`src/rtl/uart_image_sender.sv`:
```
// Purpose: streams a WIDTH x HEIGHT frame from SDRAM read FIFO 2 to a Uart8 transmitter as R, G, B bytes per pixel.
// Latency: FIFO pop to first txStart is 4 cycles (READ, WAIT_READ, CONVERT, WAIT_CONVERT); after Blue, 2 cycles to the next pop.
// Backpressure: txStart is held in SEND until txBusy rises, then the byte waits in WAIT_SEND until txBusy falls.
// Config: define IMAGE_SENDER_GRAY_EN for grayscale (R=G=B=pixel[9:2]); default is the R, R+1, R+2 test pattern.
module uart_image_sender #(
  parameter int WIDTH  = 640,
  parameter int HEIGHT = 480
) (
  input  logic       clk,
  input  logic       rst_n,
  input  logic [9:0] sdram_rd2_data,
  output logic       sdram_rd2_clk,
  output logic       sdram_rd2_load,
  input  logic       en,
  output logic [7:0] tx_data,
  output logic       txEn,
  output logic       txStart,
  input  logic       txDone,
  input  logic       txBusy,
  input  logic       READ_Request,
  input  logic       VGA_HS,
  input  logic       VGA_VS
);

  localparam int TOTAL = WIDTH * HEIGHT;
  localparam int CNT_W = $clog2(TOTAL + 1);

  typedef enum logic [2:0] {
    RDY          = 3'd0,
    READ         = 3'd1,
    WAIT_READ    = 3'd2,
    CONVERT      = 3'd3,
    WAIT_CONVERT = 3'd4,
    SEND         = 3'd5,
    WAIT_SEND    = 3'd6,
    DONE         = 3'd7
  } state_t;

  state_t           present_state;
  state_t           next_state;
  logic [9:0]       pixel;
  logic [7:0]       red;
  logic [7:0]       green;
  logic [7:0]       blue;
  logic [7:0]       conv_red;
  logic [7:0]       conv_green;
  logic [7:0]       conv_blue;
  logic [7:0]       byte_sel;
  logic [1:0]       color_sel;
  logic [CNT_W-1:0] pix_cnt;
  logic             frame_end;
  logic [1:0]       unused_pixel_bits;
  logic             unused_inputs;

  // The FIFO is clocked from the same clock as this block.
  assign sdram_rd2_clk = clk;

  assign frame_end = (pix_cnt == CNT_W'(TOTAL));

`ifdef IMAGE_SENDER_GRAY_EN
  assign conv_red          = pixel[9:2];
  assign conv_green        = pixel[9:2];
  assign conv_blue         = pixel[9:2];
  assign unused_pixel_bits = pixel[1:0];
`else
  assign conv_red          = pixel[7:0];
  assign conv_green        = pixel[7:0] + 8'd1;
  assign conv_blue         = pixel[7:0] + 8'd2;
  assign unused_pixel_bits = pixel[9:8];
`endif

  // Uart8 done and the video/request strobes play no part in sequencing.
  assign unused_inputs = &{1'b0, txDone, READ_Request, VGA_HS, VGA_VS, unused_pixel_bits};

  // State register; reset aborts any frame in progress.
  always_ff @(posedge clk or negedge rst_n) begin
    if (!rst_n) present_state <= RDY;
    else        present_state <= next_state;
  end

  // Next-state: one pixel per READ, three byte handshakes per pixel.
  always_comb begin
    next_state = present_state;
    case (present_state)
      RDY:          if (en) next_state = READ;
      READ:         next_state = (!en || frame_end) ? DONE : WAIT_READ;
      WAIT_READ:    next_state = CONVERT;
      CONVERT:      next_state = WAIT_CONVERT;
      WAIT_CONVERT: next_state = SEND;
      SEND: begin
        if (color_sel == 2'd3) next_state = READ;
        else if (txBusy)       next_state = WAIT_SEND;
      end
      WAIT_SEND:    if (!txBusy) next_state = SEND;
      DONE:         next_state = RDY;
      default:      next_state = RDY;
    endcase
  end

  // Datapath: pixel capture, colour conversion, byte index and pixel counter.
  always_ff @(posedge clk or negedge rst_n) begin
    if (!rst_n) begin
      pixel     <= '0;
      red       <= '0;
      green     <= '0;
      blue      <= '0;
      color_sel <= '0;
      pix_cnt   <= '0;
    end else begin
      case (present_state)
        RDY: begin
          pix_cnt   <= '0;
          color_sel <= '0;
        end
        WAIT_READ: pixel <= sdram_rd2_data;
        CONVERT: begin
          red   <= conv_red;
          green <= conv_green;
          blue  <= conv_blue;
        end
        SEND: begin
          if (color_sel == 2'd3) begin
            color_sel <= '0;
            pix_cnt   <= pix_cnt + CNT_W'(1);
          end
        end
        WAIT_SEND: if (!txBusy) color_sel <= color_sel + 2'd1;
        default: ;
      endcase
    end
  end

  // Byte currently addressed by color_sel.
  always_comb begin
    byte_sel = 8'd0;
    case (color_sel)
      2'd0:    byte_sel = red;
      2'd1:    byte_sel = green;
      2'd2:    byte_sel = blue;
      default: byte_sel = 8'd0;
    endcase
  end

  // Outputs decoded from state; pop is suppressed when READ is about to stop.
  always_comb begin
    sdram_rd2_load = 1'b0;
    txEn           = 1'b0;
    txStart        = 1'b0;
    tx_data        = 8'd0;
    case (present_state)
      READ: sdram_rd2_load = en && !frame_end;
      SEND: begin
        if (color_sel != 2'd3) begin
          txEn    = 1'b1;
          txStart = 1'b1;
          tx_data = byte_sel;
        end
      end
      WAIT_SEND: begin
        txEn    = 1'b1;
        tx_data = byte_sel;
      end
      default: ;
    endcase
  end

endmodule

```
`config.mk`:
```
export PLATFORM = asap7
export DESIGN_NAME = uart_image_sender
export DESIGN_NICKNAME = d
export VERILOG_FILES = /design/src/rtl/uart_image_sender.sv
export SDC_FILE = /design/constraint.sdc
export NUM_CORES = 1
export LEC_CHECK = 0
export ABC_AREA = 1
export ABC_CLOCK_PERIOD_IN_PS = 295
export BUFFER_PORTS_ARGS = -buffer_cell BUFx4_ASAP7_75t_R
export CORE_ASPECT_RATIO = 1.4
export CORE_MARGIN = 2
export CORE_UTILIZATION = 38
export CORNER = TC
export CTS_BUF_LIST = BUFx8_ASAP7_75t_R
export DETAILED_ROUTE_END_ITERATION = 10
export PLACE_DENSITY = 0.68
export SYNTH_ARGS = -nofsm -noshare
export SYNTH_HDL_FRONTEND = slang
export SYNTH_SLANG_ARGS = --single-unit
```
`constraint.sdc`:
```
# times in ps, capacitances in fF
create_clock -name clk -period 295 [get_ports clk]
set_input_delay 59 -clock clk [delete_from_list [all_inputs] [get_ports clk]]
set_output_delay 59 -clock clk [all_outputs]
set_load 2 [all_outputs]
```
Yosys cells after proc, flatten, opt, wreduce, memory -nomap -nowiden
Index checks and enable logic that the tools add are counted.
- multiplexer cells: 18
- reductions and logical operators: 11
- eq/ne operators: 16
- add/subtract/negate cells: 4
- operators by type and width (kind ; number):
    $pmux W19 S2 ; 1
    $pmux W3 S8 ; 1
    $pmux W8 S3 ; 1
    $add A19 B1 Y19 const B ; 1
    $eq A19 B19 Y1 const B ; 1
    $mux W19 ; 1
    $pmux W8 S2 ; 1
    $mux W3 ; 5
    $eq A3 B3 Y1 const B ; 4
    $add A8 B1 Y8 const B ; 1
    $add A8 B2 Y8 const B ; 1
    $mux W8 ; 1
    $ne A2 B2 Y1 const B ; 4
    $eq A3 B2 Y1 const B ; 2
    $pmux W2 S3 ; 1
    $reduce_and A3 Y1 ; 2
    $eq A2 B2 Y1 const B ; 2
    $mux W2 ; 2
    $eq A3 B1 Y1 const B ; 1
    $logic_not A3 Y1 ; 1
    $mux W1 ; 3
    $ne A3 B3 Y1 const B ; 1
    $reduce_bool A3 Y1 ; 1
    $add A2 B1 Y2 const B ; 1
    8 further kinds ; 9
- word-level logic and storage cells: 56
- flip-flop bits (word level): 56
- output and inout port bits: 12

Logic depth before layout (Yosys ltp)
Gate-level depths: netlist of the first run.
- depth after elaboration: 4
- depth in mapped cells: 9

==> results of run 1 <==
## flip-flops by register name (all words and copies together), names as in the netlist
signal,cells
blue,7
color_sel,2
red,8
pixel,8
pix_cnt,19
present_state,3
green,8
## layer usage
layer	up-vias	global-route usage [%]
M4	21	1.09
M5	0	2.24
M6	0	0
M1	1362	-
M3	120	11.2
M2	1885	9.17
M7	-	0
## kinds of logic after synthesis
logic type | count (synthesis) | share of synthesized area [%]
AOI/OAI and AO/OA | 89 | 20.0
xor gates and xnor gates | 4 | 1.30
buffers and inverters | 70 | 7.39
DFF | 55 | 42.1
other | 1 | 0.0883
and+or+nand+nor | 149 | 29.2
## where the power goes
group | leakage (nW) | switching (mW) | internal [mW]
sequential | 8.95 | 0.0558 | 0.287
clock | 2.39 | 0.0862 | 0.104
combinational | 36.2 | 0.303 | 0.290
## stage by stage
stage / util (%) / cell area, um2
floorplan: - / 51.9
global placement: 46.1 / 58.3
detailed placement: 46.1 / 58.3
CTS: 48.1 / 60.8
global route: 49.3 / 62.4
finish: 49.3 / 62.4
## Yosys cell counts (all sizes together)
cell type  count
NOR3           2
AOI211         1
TIEHI          1
AO221          5
OA21          13
OR3           12
DFFASRHQN     55
OAI22          2
OR4            1
XOR2           4
AO21          25
BUF           10
AO22           2
OA211          4
NOR2          50
INV           60
NAND3          8
AND2          18
AOI21         12
AND3          16
OAI21         18
AO32           3
NAND2         42
AOI22          4
## what timing repair did
action / 4_1_cts / 5_1_grt
endpoints found under the hold margin: 0 / 0
hold buffers: 0 / 0
setup buffers: 4 / 13
pin swaps: 7 / 6
setup endpoints to repair: 11 / 19
resized for setup: 17 / 20
## critical path, cell delays in order, from the launching register on
cell and delay [ps]:
DFFASRHQNx1 70, BUFx3 29, NOR2x2 14, NAND2x2 15
NAND2x1 13, INVx2 13, NOR2x2 15, INVx2 17
NOR2x1 15, BUFx4f 20
## path summary, 6_finish.rpt
kind,from,endpoint,slack (ps),cells past startpoint
worst max-delay path,present_state[0]$_DFFE_PN0P_,tx_data[4],-59,9
worst min-delay path,rst_n,pix_cnt[4]$_DFFE_PN0P_,-3,1
worst max register to register,present_state[0]$_DFFE_PN0P_,green[6]$_DFFE_PN0P_,-3,8
worst min register to register,green[3]$_DFFE_PN0P_,green[3]$_DFFE_PN0P_,57,1
max in group asynchronous,rst_n,green[6]$_DFFE_PN0P_,248,1
min in group clk,sdram_rd2_data[5],pixel[5]$_DFFE_PN0P_,14,2
## cell type report
type / instances / area, um2 / area share [%]
Multi-Input combinational cell: 242 / 25.4 / 40.7
Sequential cell: 55 / 20.8 / 33.4
Timing Repair Buffer: 59 / 6.15 / 9.86
Inverter: 60 / 2.93 / 4.70
Tap cell: 98 / 2.86 / 4.58
Tie cell: 55 / 2.41 / 3.86
Clock buffer: 9 / 1.50 / 2.41
Clock inverter: 3 / 0.292 / 0.467
==> summary.txt, run 1 <==
Cells and area
  – N_diodes: 0
  – Nets@finish: 500
  – Share of post-route cells with drive strength above 1: 29.4%
  – FILL cells: 647
  – Synth-to-Final Area Change: 26.0%
  – Post-route insts no fill: 581
  – Most frequent cells in the layout: 55 x DFFASRHQNx1, 55 x TIEHIx1, 46 x INVx1

STA
  – Clock Skew: 4.26 ps
  – Final setup fails: 12
  – Final period utilization: 120%
  – Setup_tns: -567 ps
  – RSZ-0062 raised after global routing: true
  – Final setup margin: -59.1 ps
  – Worst slew pin tran: 163 ps
  – Slew headroom: 49.2%
  – Final hold vios: 3
  – Final Slew Violations: 0
  – Peak Freq: 2820 MHz
  – Worst hold margin: -3.14 ps
  – Fin crit period: 354 ps

Logic synthesis
  – Cell variety after synth: 34
  – Area contributors post-synth: DFFASRHQNx1 42%, NOR2x1 7.6%, NAND2x1 7.1%
  – Yosys warnings: 1
  – Flops & latches, synth: 55
  – Area leader, netlist: DFFASRHQNx1
  – Top-area cell type share of the netlist area: 42.1%
  – Register area share after synthesis: 42.1%
  – Post-synthesis cell area: 49.5 um2
  – Syn_area_per_cell: 0.135 um2
  – Syn Inst Count: 368

Detailed routing
  – WL M3: 527 um
  – M4 WL: 44 um
  – Post-route DRC violation count: 0
  – Wl on M2: 309 um
  – Top sig layer: M5
  – Drt first-iter violations: 85
  – Vias/cell: 5.83
  – Routed Antenna Nets: 0
  – Post-Route WL: 923 um
  – WL/cell: 1.59 um
  – Routed vias: 3388
  – Number of iterations in the first detailed-routing pass: 4

Worst setup path
  – Max FO, Critical Path: 5
  – Worst Path Required: 236 ps
  – WP data arrival: 295 ps
  – Critical path endpoint category: output pin
  – Critical Path Start Type: flip-flop
  – Crit path kind: reg2out

Floorplan
  – Die ar.: 239 um2
  – Initial Utilization: 39.2%
  – Die width: 13.6 um
  – Row count: 49
  – Die Ht: 17.5 um
  – Core box area: 126 um2
  – I/O pin cnt: 30

Power
  – Max rail drop VDD: 0.00515 V
  – P_leak: 47.6 nW
  – Power Total: 1.13 mW
  – Power per Cell Area: 18100 mW/mm2

Outcome
  – Status: finished, violations left
  – Failing checks: hold timing, setup timing

Place
  – Pre-CTS WS: -0.110 ps
  – I/O Buffers: 23
  – Post-DP HPWL: 726 um
  – GPL Wtd Cong: 0.553
  – Inst Count DP: 555

GRT
  – All-Layer GR Usage: 4.93%
  – Largest net degree at the start of global routing: 56
  – Vias in the first global route: 3256
  – First-pass GRT wire length: 1530 um
  – Gr ovfl total: 0

Clock tree
  – TritonCTS clock tree: done
  – CTS clock-pin slew for the worst setup and hold paths: 20 ps
  – Worst-Skew Late Latency: 73 ps

Run
  – Max cap viols: 0

Worst hold path
  – Worst hold path type: in2async
No activity file was read; power rests on OpenSTA's default activity.
==> run 2, diff against run 1 <==
- RECOVER_POWER: unset -> 50
- REMOVE_ABC_BUFFERS: unset -> 1
==> run 2 against run 1 <==
- the run ends with setup timing unresolved
- via count grew 0.38%
- register-to-register slack worse by 4 ps
- flip-flop and latch count unchanged
- global-route usage about the same
- worst setup slack got worse by 4.7 ps
- clock-buffer cell count stayed put
- clock power is 4% lower
- utilization down 0.13 points
- power barely moved
- critical endpoint is now tx_data[2]
==> summary.txt, run 2 (synthesis results as in run 1) <==
STA
  – Slew headroom: 20.9% (was 49.2%)
  – Final setup margin: -63.8 ps (was -59.1 ps)
  – Final setup fails: 14 (was 12)
  – Fin crit period: 359 ps (was 354 ps)
  – Clock Skew: 3.19 ps (was 4.26 ps)
  – Final hold vios: 0 (was 3)
  – Peak Freq: 2790 MHz (was 2820 MHz)
  – Worst slew pin tran: 253 ps (was 163 ps)
  – RSZ-0062 raised after global routing: true (unchanged)
  – Final Slew Violations: 0 (unchanged)
  – Final period utilization: 122% (was 120%)

Detailed routing
  – Routed vias: 3401 (was 3388)
  – WL/cell: 1.58 um (was 1.59 um)
  – Routed Antenna Nets: 0 (unchanged)
  – Number of iterations in the first detailed-routing pass: 2 (was 4)
  – Post-Route WL: 923 um (unchanged)
  – Drt first-iter violations: 102 (was 85)
  – Post-route DRC violation count: 0 (unchanged)
  – Vias/cell: 5.81 (was 5.83)

Worst setup path
  – Critical Path Start Type: flip-flop (unchanged)
  – Crit-path cells: INVx3 > NAND2x2 > NOR2x2 > INVx2 > NAND2x2 > INVx2 > NOR2x2 > INVx2 > NOR2x1 > BUFx4f (was BUFx3 > NOR2x2 > NAND2x2 > NAND2x1 > INVx2 > NOR2x2 > INVx2 > NOR2x1 > BUFx4f)
  – Worst setup path start: present_state[2]$_DFFE_PN0P_ (was present_state[0]$_DFFE_PN0P_)
  – R2R Setup Slk: -7 ps (was -3 ps)
  – CP peak stage delay: 77 ps (was 70 ps)
  – Worst reg2reg startpoint: present_state[0]$_DFFE_PN0P_ (unchanged)
  – Crit path kind: reg2out (unchanged)
  – CP most frequent cell: INVx2
  – R2R depth: 7 (was 8)
  – Worst Path Required: 236 ps (about the same)
  – Max FO, Critical Path: 5 (unchanged)
  – WP data arrival: 300 ps (was 295 ps)
  – Critical path endpoint category: output pin (unchanged)
  – Slowest CP cell: DFFASRHQNx1 (unchanged)
  – Reg-to-Reg End: blue[3]$_DFFE_PN0P_ (was green[6]$_DFFE_PN0P_)

Floorplan
  – Core box area: 126 um2 (unchanged)
  – Row count: 49 (unchanged)
  – Die width: 13.6 um (unchanged)
  – Die Ht: 17.5 um (unchanged)
  – I/O pin cnt: 30 (unchanged)
  – Initial Utilization: 39.2% (unchanged)
  – Die ar.: 239 um2 (unchanged)

Place
  – GPL Wtd Cong: 0.525 (was 0.553)
  – Post-DP HPWL: 716 um (was 726 um)
  – Pre-CTS WS: -15.2 ps (was -0.110 ps)
  – I/O Buffers: 23 (unchanged)

Worst hold path
  – Hold worst-path end: pixel[5]$_DFFE_PN0P_
  – Worst hold path type: in2reg (was in2async)
  – Hold Path Depth: 2
  – Hold Startpoint: sdram_rd2_data[5]

Cells and area
  – FILL cells: 631 (was 647)
  – N_diodes: 0 (unchanged)
  – Share of post-route cells with drive strength above 1: 28.7% (was 29.4%)
  – Multi-input gate area: 25.2 um2 (was 25.4 um2)
  – Nets@finish: 504 (was 500)
  – Largest Register: pix_cnt (unchanged)
  – Core Util, Final: 49.2% (was 49.3%)
  – Most frequent cells in the layout: 55 x DFFASRHQNx1, 55 x TIEHIx1, 50 x INVx1 (was 55 x DFFASRHQNx1, 55 x TIEHIx1, 46 x INVx1)
  – Synth-to-Final Area Change: 25.7% (was 26.0%)
  – Register Area: 20.8 um2 (unchanged)
  – Max reg flops: 19 (unchanged)

Power
  – Max rail drop VDD: 0.00480 V (was 0.00515 V)
  – P_leak: 46.9 nW (was 47.6 nW)
  – Power per Cell Area: 18100 mW/mm2 (about the same)

GRT
  – M2 usage: 9.40% (was 9.17%)
  – Gr ovfl total: 0 (unchanged)
  – Vias in the first global route: 3314 (was 3256)
  – Largest net degree at the start of global routing: 56 (unchanged)
  – M4 Use GR: 1.66% (was 1.09%)
  – All-Layer GR Usage: 4.96% (was 4.93%)
  – GR peak layer: M3 (unchanged)
  – First-pass GRT wire length: 1530 um (about the same)
  – M3 Track Usage GR: 11.0% (was 11.2%)

Outcome
  – Status: finished, violations left (unchanged)
  – Failing checks: setup timing (was hold timing, setup timing)

Clock tree
  – TritonCTS clock tree: done (unchanged)
  – Worst-Skew Late Latency: 71 ps (was 73 ps)
  – CTS clock-pin slew for the worst setup and hold paths: 20 ps (about the same)

Run
  – Max cap viols: 0 (unchanged)
[run 2: layout make-up]
type                            instances  share of cell area [%]
Tie cell                               55                    3.87
Clock buffer                            9                    2.41
Sequential cell                        55                    33.5
Inverter                               60                    4.64
Multi-Input combinational cell        242                    40.5
Clock inverter                          3                   0.305
Timing Repair Buffer                   63                    10.2
Tap cell                               98                    4.59
[run 2: metal layers]
metal  vias up  routed length (um)
M7           -                   0
M6           0                   0
M5           0                  33
M4          24                  62
M3         134                 522
M2        1873                 305
M1        1370                   -
[run 2: how the worst max path moves through the flow]
stage,to,slack (ps),cells past startpoint
floorplan,green[6]$_DFFE_PN0P_,-68,5
global placement,tx_data[4],-11,10
detailed placement,tx_data[2],-15,10
CTS,tx_data[2],-70,10
global route,tx_data[2],-76,10
finish,tx_data[2],-64,10
[run 2: repair_timing]
item                       CTS  global route
setup buffers                4            16
gates resized for setup     21             8
hold buffers                 0             0
setup endpoints to repair   11            22
pin swaps                    8             8
[run 2: worst max-delay path, delay by kind of cell, from the launching register on]
family                 cells  cell delay, ps
and+or+nand+nor            5              72
DFF                        1              77
buffers and inverters      5              77
[run 2: where the power goes]
group / internal, mW / switching, mW / total (mW)
combinational: 0.291 / 0.309 / 0.600
sequential: 0.288 / 0.0582 / 0.346
clock: 0.102 / 0.0801 / 0.182
[run 2: stage by stage]
stage	cells	hold WS (ps)	power [mW]	instance area, um2	TNS, ps
floorplan	412	37.8	0.762	51.0	-622
global placement	556	56.7	0.894	58.3	-57.3
detailed placement	556	56.6	0.901	58.3	-80.8
CTS	571	10.6	1.11	60.8	-641
global route	585	13.2	1.17	62.2	-777
finish	585	16.1	1.13	62.2	-613
==> run 3, diff against run 2 <==
- ABC_CLOCK_PERIOD_IN_PS: 295 -> 320
- clock period: 295 -> 320 ps (I/O delays scaled with it)
==> run 3 against run 2 <==
- the run still ends with setup timing unresolved
- combinational power decreased by 7.8%
- critical endpoint unchanged
- first-iteration DRC count grew 17%
- power is 6.8% lower
- largest cell class unchanged
==> summary.txt, run 3 (synthesis results as in run 1) <==
Worst setup path
  – CP most frequent cell: NOR2x2 (was INVx2)
  – Worst Path Required: 256 ps (was 236 ps)
  – CP top delay family: flip-flops (unchanged)
  – Crit path kind: reg2out (unchanged)
  – CP peak stage delay: 76 ps (was 77 ps)
  – Slowest CP cell: DFFASRHQNx1 (unchanged)
  – R2R depth: 9 (was 7)
  – Worst reg2reg startpoint: present_state[0]$_DFFE_PN0P_ (unchanged)
  – Stages on the worst setup path: 9 (was 10)
  – Buf/Inv on CP: 4 (was 5)
  – R2R Setup Slk: 3 ps (was -7 ps)
  – Critical Path Start Type: flip-flop (unchanged)
  – WP data arrival: 297 ps (was 300 ps)
  – Worst setup path start: present_state[0]$_DFFE_PN0P_ (was present_state[2]$_DFFE_PN0P_)
  – Reg-to-Reg End: pix_cnt[14]$_DFFE_PN0P_ (was blue[3]$_DFFE_PN0P_)
  – Crit-path cells: BUFx6f > NOR2x2 > NAND2x2 > NAND2x1 > INVx2 > NOR2x2 > INVx3 > NOR2x1 > BUFx4f (was INVx3 > NAND2x2 > NOR2x2 > INVx2 > NAND2x2 > INVx2 > NOR2x2 > INVx2 > NOR2x1 > BUFx4f)
  – Critical path endpoint category: output pin (unchanged)
  – CP endpoint: tx_data[2] (unchanged)
  – Max FO, Critical Path: 5 (unchanged)

Cells and area
  – Largest Register: pix_cnt (unchanged)
  – Post-route insts no fill: 577 (was 585)
  – Most frequent cells in the layout: 55 x DFFASRHQNx1, 55 x TIEHIx1, 48 x INVx1 (was 55 x DFFASRHQNx1, 55 x TIEHIx1, 50 x INVx1)
  – N_diodes: 0 (unchanged)
  – Core Util, Final: 48.8% (was 49.2%)
  – Max reg flops: 19 (unchanged)
  – Share of post-route cells with drive strength above 1: 28.2% (was 28.7%)
  – Synth-to-Final Area Change: 24.7% (was 25.7%)
  – FILL cells: 638 (was 631)
  – Nets@finish: 496 (was 504)

Floorplan
  – Die Ht: 17.5 um (unchanged)
  – Initial Utilization: 39.2% (unchanged)
  – Die ar.: 239 um2 (unchanged)
  – I/O pin cnt: 30 (unchanged)
  – Row count: 49 (unchanged)
  – Core box area: 126 um2 (unchanged)
  – Die width: 13.6 um (unchanged)

STA
  – Fin crit period: 361 ps
  – Final setup margin: -41.3 ps (was -63.8 ps)
  – Slew headroom: 23.4% (was 20.9%)
  – Final setup fails: 11 (was 14)
  – Final Slew Violations: 0 (unchanged)
  – Clock Skew: 4.00 ps (was 3.19 ps)
  – Worst slew pin tran: 245 ps (was 253 ps)
  – Final period utilization: 113%
  – Peak Freq: 2770 MHz
  – Worst hold margin: 18.6 ps (was 16.1 ps)
  – RSZ-0062 raised after global routing: true (unchanged)
  – Setup_tns: -388 ps (was -613 ps)
  – Final hold vios: 0 (unchanged)

Outcome
  – Status: finished, violations left (unchanged)
  – Failing checks: setup timing (unchanged)

GRT
  – Vias in the first global route: 3314 (unchanged)
  – Gr ovfl total: 0 (unchanged)
  – First-pass GRT wire length: 1550 um (was 1530 um)
  – Largest net degree at the start of global routing: 56 (unchanged)
  – All-Layer GR Usage: 4.99% (was 4.96%)

Detailed routing
  – Routed vias: 3400 (was 3401)
  – Drt first-iter violations: 119 (was 102)
  – Routed Antenna Nets: 0 (unchanged)
  – Number of iterations in the first detailed-routing pass: 4 (was 2)
  – WL/cell: 1.63 um (was 1.58 um)
  – Post-Route WL: 942 um (was 923 um)
  – Vias/cell: 5.89 (was 5.81)
  – Post-route DRC violation count: 0 (unchanged)

Power
  – Power per Cell Area: 17000 mW/mm2 (was 18100 mW/mm2)
  – Max rail drop VDD: 0.00577 V (was 0.00480 V)
  – P_leak: 45.8 nW (was 46.9 nW)

Clock tree
  – Worst-Skew Late Latency: 73 ps (was 71 ps)
  – CTS clock-pin slew for the worst setup and hold paths: 23 ps (was 20 ps)
  – TritonCTS clock tree: done (unchanged)

Worst hold path
  – Hold Path Depth: 2 (unchanged)
  – Worst hold path type: in2reg (unchanged)

Run
  – Max cap viols: 0 (unchanged)

Place
  – Pre-CTS WS: 5.69 ps (was -15.2 ps)
  – Inst Count DP: 549 (was 556)
  – Post-DP HPWL: 725 um (was 716 um)
  – I/O Buffers: 23 (unchanged)
  – GPL Wtd Cong: 0.537 (was 0.525)
==> run 3: worst min-delay path by stage <==
stage	startpoint	to	slack [ps]
after floorplan	rst_n	blue[1]$_DFFE_PN0P_	43
after global placement	green[3]$_DFFE_PN0P_	green[3]$_DFFE_PN0P_	57
after detailed placement	green[3]$_DFFE_PN0P_	green[3]$_DFFE_PN0P_	57
after CTS	rst_n	pix_cnt[3]$_DFFE_PN0P_	17
after global routing	sdram_rd2_data[5]	pixel[5]$_DFFE_PN0P_	15
final	sdram_rd2_data[5]	pixel[5]$_DFFE_PN0P_	19
==> run 3: per-layer routing <==
metal	routed length [um]	vias to the layer above	global-route usage, %	part of all wire [%]
M1	-	1354	-	-
M2	306	1913	9.18	32
M3	562	115	11.9	60
M4	59	18	1.66	6.3
M5	14	0	1.13	1.5
M6	0	0	0	0
M7	0	-	0	0
==> run 3: through the flow <==
stage	cell area [um2]	total power, mW
CTS	61.1	1.04
finish	61.8	1.05
global route	61.8	1.09
detailed placement	57.7	0.824
floorplan	51.0	0.703
global placement	57.7	0.817
==> run 3: power breakdown <==
| part | internal (mW) | switching, mW |
|---|---|---|
| logic | 0.272 | 0.281 |
| registers | 0.265 | 0.0556 |
| clock network | 0.0963 | 0.0814 |
| total | 0.633 | 0.418 |
==> run 3: timing repair <==
item,4_1_cts,5_1_grt
setup buffers,11,7
pin swaps,9,3
hold buffers,0,0
resized for setup,29,9
setup endpoints to repair,11,14
cloned,0,0
==> run 3: area by class of cell <==
class                           instances  area [um2]  share of cell area [%]
Multi-Input combinational cell        242        25.2                    40.8
Timing Repair Buffer                   55        5.70                    9.23
Inverter                               60        2.93                    4.75
Tap cell                               98        2.86                    4.63
Clock inverter                          3       0.292                   0.472
Tie cell                               55        2.41                    3.90
Clock buffer                            9        1.50                    2.43
Sequential cell                        55        20.8                    33.8
